==> src/rtl/game_pkg.sv <==
// Shared constants and types for the player-input front end of the dungeon game.
package game_pkg;

    localparam int NUM_DIRS = 4;
    localparam int DIR_N    = 0;
    localparam int DIR_S    = 1;
    localparam int DIR_E    = 2;
    localparam int DIR_W    = 3;

    localparam logic [7:0] MOVE_CNT_MAX = 8'd255;

    typedef enum logic {
        ST_IDLE = 1'b0,
        ST_HOLD = 1'b1
    } state_t;

    function automatic logic [7:0] sat_inc(input logic [7:0] v);
        return (v == MOVE_CNT_MAX) ? v : v + 8'd1;
    endfunction

endpackage

==> src/rtl/move_encoder_if.sv <==
// Button inputs, enable and move outputs between the board/game top and move_encoder.
interface move_encoder_if;

    logic       btn_n;
    logic       btn_s;
    logic       btn_e;
    logic       btn_w;
    logic       enable;
    logic       n;
    logic       s;
    logic       e;
    logic       w;
    logic       conflict;
    logic [7:0] move_cnt;

    modport master (
        output btn_n, btn_s, btn_e, btn_w, enable,
        input  n, s, e, w, conflict, move_cnt
    );

    modport slave (
        input  btn_n, btn_s, btn_e, btn_w, enable,
        output n, s, e, w, conflict, move_cnt
    );

endinterface

==> src/rtl/btn_debounce.sv <==
// Two-flop synchroniser plus counter debounce for one raw pushbutton.
module btn_debounce #(
    parameter int DEBOUNCE_CYCLES = 4,
    parameter int CNT_W           = 3
) (
    input  logic clk,
    input  logic reset,
    input  logic i_btn,
    output logic o_stable
);

    localparam logic [CNT_W-1:0] CNT_LAST = CNT_W'(DEBOUNCE_CYCLES - 1);

    logic             r_sync1;
    logic             r_sync2;
    logic             r_stable;
    logic [CNT_W-1:0] r_cnt;

    always_ff @(posedge clk) begin
        if (reset) begin
            r_sync1  <= 1'b0;
            r_sync2  <= 1'b0;
            r_stable <= 1'b0;
            r_cnt    <= '0;
        end else begin
            r_sync1 <= i_btn;
            r_sync2 <= r_sync1;
            // Any agreeing sample restarts the count of consecutive disagreements.
            if (r_sync2 == r_stable) begin
                r_cnt <= '0;
            end else if (r_cnt == CNT_LAST) begin
                r_stable <= r_sync2;
                r_cnt    <= '0;
            end else begin
                r_cnt <= r_cnt + CNT_W'(1);
            end
        end
    end

    assign o_stable = r_stable;

endmodule

==> src/rtl/move_encoder.sv <==
// Debounced pushbuttons to single-cycle n/s/e/w move pulses, with conflict
// rejection, auto-repeat lockout until full release, and a saturating move count.
module move_encoder
    import game_pkg::*;
#(
    parameter int DEBOUNCE_CYCLES = 4,
    parameter int CNT_W           = 3
) (
    input  logic            clk,
    input  logic            reset,
    move_encoder_if.slave   bus
);

    logic [NUM_DIRS-1:0] w_btn_raw;
    logic [NUM_DIRS-1:0] w_stable;
    logic [NUM_DIRS-1:0] r_stable_d;
    logic [NUM_DIRS-1:0] r_rise;
    logic [NUM_DIRS-1:0] r_move;
    logic [NUM_DIRS-1:0] w_move_next;
    logic                r_conflict;
    logic                w_conflict_next;
    logic [7:0]          r_move_cnt;
    logic [7:0]          w_cnt_next;
    logic                w_any_rise;
    logic                w_single_rise;
    state_t              r_state;
    state_t              w_state_next;

    assign w_btn_raw[DIR_N] = bus.btn_n;
    assign w_btn_raw[DIR_S] = bus.btn_s;
    assign w_btn_raw[DIR_E] = bus.btn_e;
    assign w_btn_raw[DIR_W] = bus.btn_w;

    generate
        for (genvar gi = 0; gi < NUM_DIRS; gi++) begin : g_btn
            btn_debounce #(
                .DEBOUNCE_CYCLES (DEBOUNCE_CYCLES),
                .CNT_W           (CNT_W)
            ) u_deb (
                .clk      (clk),
                .reset    (reset),
                .i_btn    (w_btn_raw[gi]),
                .o_stable (w_stable[gi])
            );
        end
    endgenerate

    // Rise is registered so a move appears DEBOUNCE_CYCLES+3 edges after the first sample.
    always_ff @(posedge clk) begin
        if (reset) begin
            r_stable_d <= '0;
            r_rise     <= '0;
        end else begin
            r_stable_d <= w_stable;
            r_rise     <= w_stable & ~r_stable_d;
        end
    end

    assign w_any_rise    = (r_rise != '0);
    assign w_single_rise = $onehot(r_rise);

    always_ff @(posedge clk) begin
        if (reset) begin
            r_state    <= ST_IDLE;
            r_move     <= '0;
            r_conflict <= 1'b0;
            r_move_cnt <= '0;
        end else begin
            r_state    <= w_state_next;
            r_move     <= w_move_next;
            r_conflict <= w_conflict_next;
            r_move_cnt <= w_cnt_next;
        end
    end

    always_comb begin
        w_state_next = r_state;
        case (r_state)
            ST_IDLE: if (w_any_rise) w_state_next = ST_HOLD;
            ST_HOLD: if (w_stable == '0) w_state_next = ST_IDLE;
            default: w_state_next = ST_IDLE;
        endcase
    end

    // A disabled press still locks out until release, so it never fires late.
    always_comb begin
        w_move_next     = '0;
        w_conflict_next = 1'b0;
        w_cnt_next      = r_move_cnt;
        if (r_state == ST_IDLE && w_any_rise && bus.enable) begin
            if (w_single_rise) begin
                w_move_next = r_rise;
                w_cnt_next  = sat_inc(r_move_cnt);
            end else begin
                w_conflict_next = 1'b1;
            end
        end
    end

    assign bus.n        = r_move[DIR_N];
    assign bus.s        = r_move[DIR_S];
    assign bus.e        = r_move[DIR_E];
    assign bus.w        = r_move[DIR_W];
    assign bus.conflict = r_conflict;
    assign bus.move_cnt = r_move_cnt;

endmodule

==> src/flat_wrapper.sv <==
// flat-port wrapper written by rule: the top's interface ports become plain ports
module move_encoder_flat import game_pkg::*;
#(
    parameter int DEBOUNCE_CYCLES = 4,
    parameter int CNT_W           = 3
)
  (clk, reset, bus_btn_n, bus_btn_s, bus_btn_e, bus_btn_w, bus_enable, bus_n, bus_s, bus_e, bus_w, bus_conflict, bus_move_cnt);
  move_encoder_if bus_i ();
  input  logic clk;
  input  logic reset;
  input wire logic [$bits(bus_i.btn_n)-1:0] bus_btn_n;
  input wire logic [$bits(bus_i.btn_s)-1:0] bus_btn_s;
  input wire logic [$bits(bus_i.btn_e)-1:0] bus_btn_e;
  input wire logic [$bits(bus_i.btn_w)-1:0] bus_btn_w;
  input wire logic [$bits(bus_i.enable)-1:0] bus_enable;
  output wire logic [$bits(bus_i.n)-1:0] bus_n;
  output wire logic [$bits(bus_i.s)-1:0] bus_s;
  output wire logic [$bits(bus_i.e)-1:0] bus_e;
  output wire logic [$bits(bus_i.w)-1:0] bus_w;
  output wire logic [$bits(bus_i.conflict)-1:0] bus_conflict;
  output wire logic [$bits(bus_i.move_cnt)-1:0] bus_move_cnt;
  assign bus_i.btn_n = bus_btn_n;
  assign bus_i.btn_s = bus_btn_s;
  assign bus_i.btn_e = bus_btn_e;
  assign bus_i.btn_w = bus_btn_w;
  assign bus_i.enable = bus_enable;
  assign bus_n = bus_i.n;
  assign bus_s = bus_i.s;
  assign bus_e = bus_i.e;
  assign bus_w = bus_i.w;
  assign bus_conflict = bus_i.conflict;
  assign bus_move_cnt = bus_i.move_cnt;
  move_encoder #(.DEBOUNCE_CYCLES(DEBOUNCE_CYCLES), .CNT_W(CNT_W)) u_core (.clk(clk), .reset(reset), .bus(bus_i));
endmodule
==> config.mk <==
export PLATFORM = asap7
export DESIGN_NAME = move_encoder_flat
export DESIGN_NICKNAME = d
export VERILOG_FILES = /design/src/rtl/game_pkg.sv /design/src/rtl/move_encoder_if.sv /design/src/rtl/btn_debounce.sv /design/src/rtl/move_encoder.sv /design/src/flat_wrapper.sv
export SDC_FILE = /design/constraint.sdc
export NUM_CORES = 1
export LEC_CHECK = 0
export BUFFER_PORTS_ARGS = -buffer_cell BUFx2_ASAP7_75t_R
export CAP_MARGIN = 20
export CORE_MARGIN = 1.2
export CORE_UTILIZATION = 50
export CORNER = BC
export CTS_CLUSTER_DIAMETER = 10
export DETAILED_ROUTE_END_ITERATION = 6
export GPL_ROUTABILITY_DRIVEN = 0
export PLACE_DENSITY = 0.74
export SYNTH_ARGS = -nofsm -noshare
export SYNTH_HDL_FRONTEND = slang
export SYNTH_SLANG_ARGS = --single-unit
==> constraint.sdc <==
# times in ps, capacitances in fF
create_clock -name clk -period 169 [get_ports clk]
set_input_delay 33.8 -clock clk [delete_from_list [all_inputs] [get_ports clk]]
set_output_delay 33.8 -clock clk [all_outputs]
set_load 1 [all_outputs]
# Yosys cells after proc, flatten, opt, wreduce, memory -nomap -nowiden

Cells that the tools add are included.

Output and inout bits: 13
Bits in latches: 0
Memories kept: 0
Bits in registers: 46
Memory bits (writable): 0
Memory bits (read-only): 0
Bits of input ports: 7

$add $sub $neg: 8
Mux-type cells: 4
Bitwise gates (word level): 10
Reductions and logical operators: 15
$mul: 0
$lt $le $gt $ge: 0
Shift operators: 0
Equality and inequality tests: 10
Divide/modulo/power cells: 0

Operators by type and width:

| cell                | count |
|---|---|
| $reduce_or 3->1     | 5 |
| $add 3x1->3 const B | 4 |
| $eq 3x2->1 const B  | 4 |
| $add 8x1->8 const B | 1 |
| $eq 8x8->1 const B  | 1 |
| $not 1->1           | 8 |
| $reduce_and 2->1    | 4 |
| $add 1x1->2         | 2 |
| $and 4x4->4         | 1 |
| $eq 1x1->1          | 4 |
| $logic_not 4->1     | 1 |
| $not 4->4           | 1 |
| $reduce_bool 4->1   | 1 |
| $add 3x3->3         | 1 |
| $eq 3x1->1 const B  | 1 |
| $mux 1              | 3 |
| $reduce_and 3->1    | 1 |
| $logic_and 1x1->1   | 2 |
| $pmux 1 s2          | 1 |
| $reduce_or 2->1     | 1 |

# Longest topological paths before layout

Gate-level depths: netlist of the first run.

Word-level depth: 5
Mapped depth: 7
Gate-level depth less buffers: 5

# Modules after synthesis

Synthesis of the first run repeated with hierarchy kept, for this count alone.

Cell total of the unflattened synthesis: 178
Area total of the unflattened synthesis: 25.632 um2

By module, submodules not included:

| module       | times used | cells each | area an instance (um2) |
|---|---|---|---|
| move_encoder | 1          | 98         | 13.268 |
| btn_debounce | 4          | 20         | 3.091 |

# Least setup slack after synthesis of the first run

No wires, ideal clock.

Path kind: reg-to-reg
Start point: register u_core.r_rise[1]
End point: register u_core.r_move_cnt[5], in the netlist u_core.bus.move_cnt[5]
Setup time: 7.1 ps
Required time: 161.9 ps
Stages on the path, launching flop included: 7
Path slack: -5.7 ps
Period minus slack after synthesis: 174.7 ps
Data arrival time: 167.6 ps
Path through: DFFHQNx1 XOR2x1 AND3x2 NOR3x2 BUFx12f OA211x2 AO21x2

Cells in the longest elaborated chain, start to end: 4
Elaborated cells on any way between the ends: 7
Classes of those cells: 2 x add/sub; 1 x eq/ne; 4 x reduce/logical

RTL lines:

| what                                                                   | RTL line                               | RTL |
|---|---|---|
| start: declaration                                                     | move_encoder.sv:17                     | `logic [NUM_DIRS-1:0] r_rise;` |
| start signal: assignment                                               | move_encoder.sv:55                     | `r_rise <= w_stable & ~r_stable_d;` |
| $add 1x1->2 (not written as such) or $reduce_bool 4->1 (tied branches) | move_encoder.sv:60, move_encoder.sv:59 |  |
| $add 3x3->3 (not written as such) or $logic_and 1x1->1 (tied branches) | move_encoder.sv:60, move_encoder.sv:90 |  |
| $eq 3x1->1 or $logic_and 1x1->1 (tied branches)                        | move_encoder.sv:60, move_encoder.sv:90 |  |
| $reduce_and 3->1 (no source line) *                                    | n/a                                    |  |
| end signal: assignment                                                 | move_encoder.sv:72                     | `r_move_cnt <= w_cnt_next;` |
| end: declaration                                                       | move_encoder.sv:22                     | `logic [7:0] r_move_cnt;` |

Every way passes the cells marked *; elsewhere a longest branch is shown, timed or not.
A chain may end at the register's enable or synchronous reset.

# Worst setup path after layout of the first run

Start point: register u_core.r_rise[2]
End point: register u_core.r_move_cnt[3], in the netlist u_core.bus.move_cnt[3]

The elaborated chain is that of the path after synthesis.

==> results.sh, run 1 <==
export IMPL_placement_rows=26
export IMPL_drt_iter0_drc=10
export IMPL_drt_first_pass_iters=4
export IMPL_syn_to_final_growth_pct=19.5
export IMPL_drc=0
export IMPL_hold_class="input pin to register"
export IMPL_die_height_um=9.57
export IMPL_m3_length_um=198
export IMPL_outcome="complete, but fails checks"
export IMPL_portBuffers=19
export IMPL_finalWirelength_um=373
export IMPL_min_period_ps=169
export IMPL_grt_pass1_vias=1528
export IMPL_ir_drop_uv=4520
export IMPL_crit_arrival_ps=198
export IMPL_place_ws_ps=-0.156
export IMPL_cts_inserted_buffers=5
export IMPL_fp_dieArea_um2=91.7
export IMPL_power_density_mw_per_mm2=21600
export IMPL_initial_core_util_pct=51.4
export IMPL_syn_area_per_cell_um2=0.145
export IMPL_cap_violations=0
export IMPL_hold_buffers=0
export IMPL_skew_ps=3.52
export IMPL_yosys_register_bits=46
export IMPL_clock_root_buffer="BUFx2"
export IMPL_drive_above_1_share_pct=40.2
export IMPL_antennaDiodeCount=0
export IMPL_coreArea_um2=50.0
export IMPL_tritoncts="built"
export IMPL_crit_fanout=6
export IMPL_dpl_hpwl_um=277
export IMPL_setup_viol=1
export IMPL_m2_length_um=138
export IMPL_failed_checks="setup timing"
export IMPL_busiest_layer="M3"
export IMPL_final_util_pct=61.5
export IMPL_clockBufferDepth=2
export IMPL_synth_nets=184
export IMPL_groute_usage_overall_pct=5.46
export IMPL_vias=1560
export IMPL_report_final_slew_viol_count=0
export IMPL_route_m4_wl_um=27
export IMPL_vias_per_cell=5.76
export IMPL_synth_distinct_cells=28
export IMPL_synth_top_area_share_pct=52.1
export IMPL_ant_nets=0
export IMPL_rsz0062_at_grt="true"
export IMPL_m3_usage_pct=12.0
export IMPL_maxSlewHeadroom_pct=77.8
export IMPL_worstSetupEndpointType="register"
export IMPL_max_freq_ghz=5.91
export IMPL_synth_area_leaders="DFFHQNx1, XOR2x2, NOR2x1"
export IMPL_yosys_warnings=1
export IMPL_htree_levels=2
export IMPL_grtUsagem2_pct=10.7
export IMPL_post_drt_wl_per_cell_um=1.38
export IMPL_worstMarginPinSlew_ps=70.9
export IMPL_grt_overflow_total=0
export IMPL_synth_seq_area_share_pct=52.1
export IMPL_startpoint_type="register"
export IMPL_whs_ps=2.70
export IMPL_die_w_um=9.57
export IMPL_crit_type="register to register"
export IMPL_leakage_uw=0.0203
export IMPL_setup_tns_final_ps=-0.164
export IMPL_nNetsFinal=225
export IMPL_required_ps=198
export IMPL_grt_pass1_wl_um=634
export IMPL_syn_cell_area_um2=25.7
export IMPL_yosys_area_top_type="DFFHQNx1"
export IMPL_clk_latency_ps=40
export IMPL_netlist_instances=177
export IMPL_worst_slack_ps=-0.164
export IMPL_fin_crit_sh_pct=100
export IMPL_path_clk_slew_ps=29
export IMPL_ios=20
export IMPL_grt_max_degree=27
export IMPL_grtUsagem4_pct=2.19
export IMPL_clock_sinks=46
export IMPL_final_hold_violation_count=0
==> state kept, by name (all words and copies together), names as in the netlist <==
register and count:
u_core.r_stable_d 4, u_core.r_move 4, u_core.r_state 1, u_core.g_btn.u_deb.o_stable 4, u_core.g_btn.u_deb.r_cnt 12, u_core.g_btn.u_deb.r_sync2 4, u_core.bus.conflict 1, u_core.g_btn.u_deb.r_sync1 4
u_core.r_rise 4, u_core.bus.move_cnt 8
==> worst max-delay path, cell delays in order, from the launching register on <==
cell,delay (ps)
DFFHQNx1,52
XOR2x1,20
AND3x4,22
NOR3x2,14
BUFx6f,19
OR3x1,22
AOI21x1,8
==> metal layers <==
layer,vias to the layer above,part of all wire [%]
M5,2,2.1
M1,659,-
M2,819,37
M3,66,53
M7,-,0
M6,0,0
M4,14,7.2
==> kinds of logic after synthesis <==
family,Yosys count,share of synthesized area [%]
simple gates,70,25.6
buf+inv,31,6.91
flops,46,52.1
fa+ha+maj,1,0.510
xor+xnor,9,5.67
compound gates,20,9.24
==> worst paths after layout <==
| check | cells past startpoint | to | slack (ps) | start |
|---|---|---|---|---|
| hold / removal | 2 | u_core.g_btn[0].u_deb.r_sync1$_SDFF_PP0_ | 3 | bus_btn_n |
| setup reg to reg | 6 | u_core.bus.move_cnt[3]$_SDFFE_PP0P_ | -0.2 | u_core.r_rise[2]$_SDFF_PP0_ |
| setup / recovery | 6 | u_core.bus.move_cnt[3]$_SDFFE_PP0P_ | -0.2 | u_core.r_rise[2]$_SDFF_PP0_ |
| hold reg to reg | 1 | u_core.r_rise[0]$_SDFF_PP0_ | 34 | u_core.r_stable_d[0]$_SDFF_PP0_ |
==> synth_stat cells <==
cell type  count
XOR2x2         8
AOI211x1       1
AND3x2         1
INVx2          1
AND5x1         1
AO21x2         1
AND3x1        11
BUFx6f         1
OR3x1         11
OAI21x1        5
XOR2x1         1
BUFx2          3
BUFx12f        1
OR3x2          1
DFFHQNx1      46
AND4x2         2
AND2x2        11
NOR2x1        14
INVx1         25
AND4x1         2
NAND2x1        5
NOR3x2         1
OA211x2        9
OR4x1          5
AOI21x1        4
OR2x2          4
MAJx2          1
OR5x1          1
==> layout by cell type (no fill, tap or decap) <==
cell       n
NOR3x2     1
OA211x2    9
BUFx6f     1
DFFHQNx1  45
AND5x1     1
MAJx2      1
NAND2x1    5
AND3x4     1
DFFHQNx2   1
OR3x2      1
AOI21x1    4
AO21x2     1
INVx2      1
NOR2x1    14
BUFx4f     2
OR4x1      5
XOR2x1     1
AOI211x1   1
AND2x2    11
BUFx12     1
INVx1     25
OR5x1      1
BUFx3     18
OR2x2      4
OAI21x1    5
AND3x1    11
AND4x1     2
OR3x1     11
BUFx2     25
XOR2x2     8
AND4x2     2
==> through the flow <==
| stage | cell area (um2) | total power, uW | std cells |
|---|---|---|---|
| 6_report | 30.7 | 665 | 271 |
| 5_1_grt | 30.7 | 683 | 271 |
| 4_1_cts | 30.7 | 669 | 270 |
| 3_5_place_dp | 29.3 | 455 | 257 |
| 3_3_place_gp | 29.3 | 454 | 257 |
| 2_1_floorplan | 25.7 | 448 | 177 |
==> report_power, final <==
part	switching, uW	internal, uW
clock	124	102
sequential	3.13	411
combinational	12.5	11.4
total	140	525
==> cell type report <==
type,instances,area [um2]
inverter,26,1.15
fill,244,19.3
sequential,46,13.4
clock buffer,8,0.787
timing repair buffer,39,3.22
multi-input combinational,100,10.6
tap,52,1.52
==> timing repair <==
action,CTS,global route
gates resized for setup,3,0
setup buffers,4,1
pin swaps,6,8
gates cloned,1,0
setup endpoints to repair,2,5
Power figures use the tool's default switching activity.
==> run 2: changes to the inputs <==
CORE_MARGIN = 3   (was 1.2)
CORE_UTILIZATION = 45   (was 50)
PLACE_DENSITY = 0.68   (was 0.74)
==> results.sh, run 2 (synthesized netlist as in run 1, its figures left out) <==
export IMPL_startpoint_type="register"
export IMPL_crit_type="register to register"
export IMPL_clk_latency_ps=40
export IMPL_outcome="complete, but fails checks"
export IMPL_worstMarginPinSlew_ps=54.0
export IMPL_crit_arrival_ps=200
export IMPL_final_util_pct=58.0
export IMPL_max_freq_ghz=5.83
export IMPL_report_final_slew_viol_count=0
export IMPL_path_clk_slew_ps=30
export IMPL_grt_max_degree=22
export IMPL_dpl_hpwl_um=299
export IMPL_die_height_um=13.6
export IMPL_ios=20
export IMPL_worstSetupEndpointType="register"
export IMPL_mostFrequentLayoutCell="DFFHQNx1"
export IMPL_ir_drop_uv=7620
export IMPL_vias_per_cell=5.64
export IMPL_grt_pass1_wl_um=674
export IMPL_skew_ps=3.72
export IMPL_post_drt_wl_per_cell_um=1.48
export IMPL_portBuffers=19
export IMPL_hold_class="input pin to register"
export IMPL_required_ps=197
export IMPL_leakage_uw=0.0215
export IMPL_r2r_cells=6
export IMPL_timing_rr_end="u_core.bus.move_cnt[4]$_SDFFE_PP0P_"
export IMPL_n_fill_cell=268
export IMPL_r2r_setup_slack_ps=-2
export IMPL_route_m4_wl_um=33
export IMPL_clockBufferDepth=2
export IMPL_m3_length_um=201
export IMPL_placement_rows=27
export IMPL_groute_usage_overall_pct=2.84
export IMPL_initial_core_util_pct=47.0
export IMPL_cap_violations=0
export IMPL_rsz0062_at_grt="true"
export IMPL_layout_cells_most_common_list="DFFHQNx1, BUFx2, INVx1"
export IMPL_drt_first_pass_iters=4
export IMPL_cts_inserted_buffers=5
export IMPL_drc=0
export IMPL_failed_checks="setup timing"
export IMPL_final_hold_violation_count=0
export IMPL_antennaDiodeCount=0
export IMPL_nNetsFinal=230
export IMPL_clock_sinks=46
export IMPL_final_area_um2=31.7
export IMPL_syn_to_final_growth_pct=23.2
export IMPL_reg2reg_from="u_core.r_rise[2]$_SDFF_PP0_"
export IMPL_finalWirelength_um=412
export IMPL_placed_area_um2=29.5
export IMPL_largest_register="u_core.g_btn.u_deb.r_cnt"
export IMPL_vias=1568
export IMPL_drt_iter0_drc=36
export IMPL_htree_levels=2
export IMPL_die_w_um=13.6
export IMPL_setup_viol=3
export IMPL_tritoncts="built"
export IMPL_largest_reg_flops=12
export IMPL_cpMaxStageDelayCell="DFFHQNx1"
export IMPL_ant_nets=0
export IMPL_grt_overflow_total=0
export IMPL_clock_root_buffer="BUFx2"
export IMPL_crit_end="u_core.bus.move_cnt[4]$_SDFFE_PP0P_"
export IMPL_startpoint="u_core.r_rise[2]$_SDFF_PP0_"
export IMPL_maxSlewHeadroom_pct=83.1
export IMPL_power_density_mw_per_mm2=23600
export IMPL_critical_path_max_stage_delay_ps=52
export IMPL_grt_pass1_vias=1511
export IMPL_coreArea_um2=54.7
export IMPL_min_period_ps=171
export IMPL_drive_above_1_share_pct=42.0
export IMPL_fin_crit_sh_pct=101
export IMPL_path_cells="XOR2x1 -> AND3x4 -> NOR3x2 -> BUFx6f -> OR3x1 -> AOI211x1"
export IMPL_worst_slack_ps=-2.47
export IMPL_fp_dieArea_um2=184
export IMPL_crit_fanout=6
export IMPL_m2_length_um=165
run 2: layer usage:
metal	global-route usage [%]	part of all wire, %	vias to the layer above
M7	0	0	-
M6	0	0	0
M5	0.840	2.7	0
M4	1.63	8.0	16
M3	5.71	49	52
M2	5.59	40	832
M1	-	-	668
run 2: stage by stage:
stage               setup TNS (ps)  setup slack [ps]  total power (uW)  hold slack (ps)  cells
floorplan                    -1.78             -1.12               448             29.9    177
global placement                 0              2.43               454             33.1    260
detailed placement               0             0.597               455             33.4    260
CTS                          -2.08             -1.46               749            0.679    275
global route                 -38.0             -9.12               763            0.337    278
finish                       -3.82             -2.47               747             2.26    278
run 2: report_power, final:
group | internal, uW | switching [uW] | total (uW)
registers | 411 | 3.01 | 414
clock network | 173 | 134 | 307
logic | 12.5 | 13.0 | 25.5
run 2: worst min path at each step:
| stage | from | end | slack, ps | cells past startpoint |
|---|---|---|---|---|
| final | bus_btn_w | u_core.g_btn[3].u_deb.r_sync1$_SDFF_PP0_ | 2 | 2 |
| after global routing | bus_btn_w | u_core.g_btn[3].u_deb.r_sync1$_SDFF_PP0_ | 0.3 | 2 |
| after CTS | bus_btn_s | u_core.g_btn[1].u_deb.r_sync1$_SDFF_PP0_ | 0.7 | 2 |
| after detailed placement | u_core.g_btn[2].u_deb.r_sync1$_SDFF_PP0_ | u_core.g_btn[2].u_deb.r_sync2$_SDFF_PP0_ | 33 | 1 |
| after global placement | u_core.g_btn[2].u_deb.r_sync1$_SDFF_PP0_ | u_core.g_btn[2].u_deb.r_sync2$_SDFF_PP0_ | 33 | 1 |
| after floorplan | reset | u_core.r_stable_d[0]$_SDFF_PP0_ | 30 | 1 |
run 2: area by class of cell:
class,count,area [um2],share of cell area [%]
clock buffer,8,1.15,3.63
inverter,26,1.15,3.63
timing repair buffer,44,3.70,11.7
tap,54,1.57,4.97
multi-input combinational,100,10.7,33.7
sequential,46,13.4,42.3
run 2: repair_timing:
item,CTS,global route
hold endpoints to repair,0,3
endpoints found under the setup margin,3,8
cloned,1,0
gates resized for setup,3,3
pin swaps,3,5
hold buffers,0,3
setup buffers,6,0
run 2: worst max-delay path, delay by kind of cell (launching register included):
| family | cells | cell delay [ps] |
|---|---|---|
| buffers and inverters | 1 | 18 |
| flip-flops | 1 | 52 |
| XOR/XNOR | 1 | 20 |
| AO/OA/AOI/OAI | 1 | 10 |
| AND/OR/NAND/NOR | 3 | 57 |
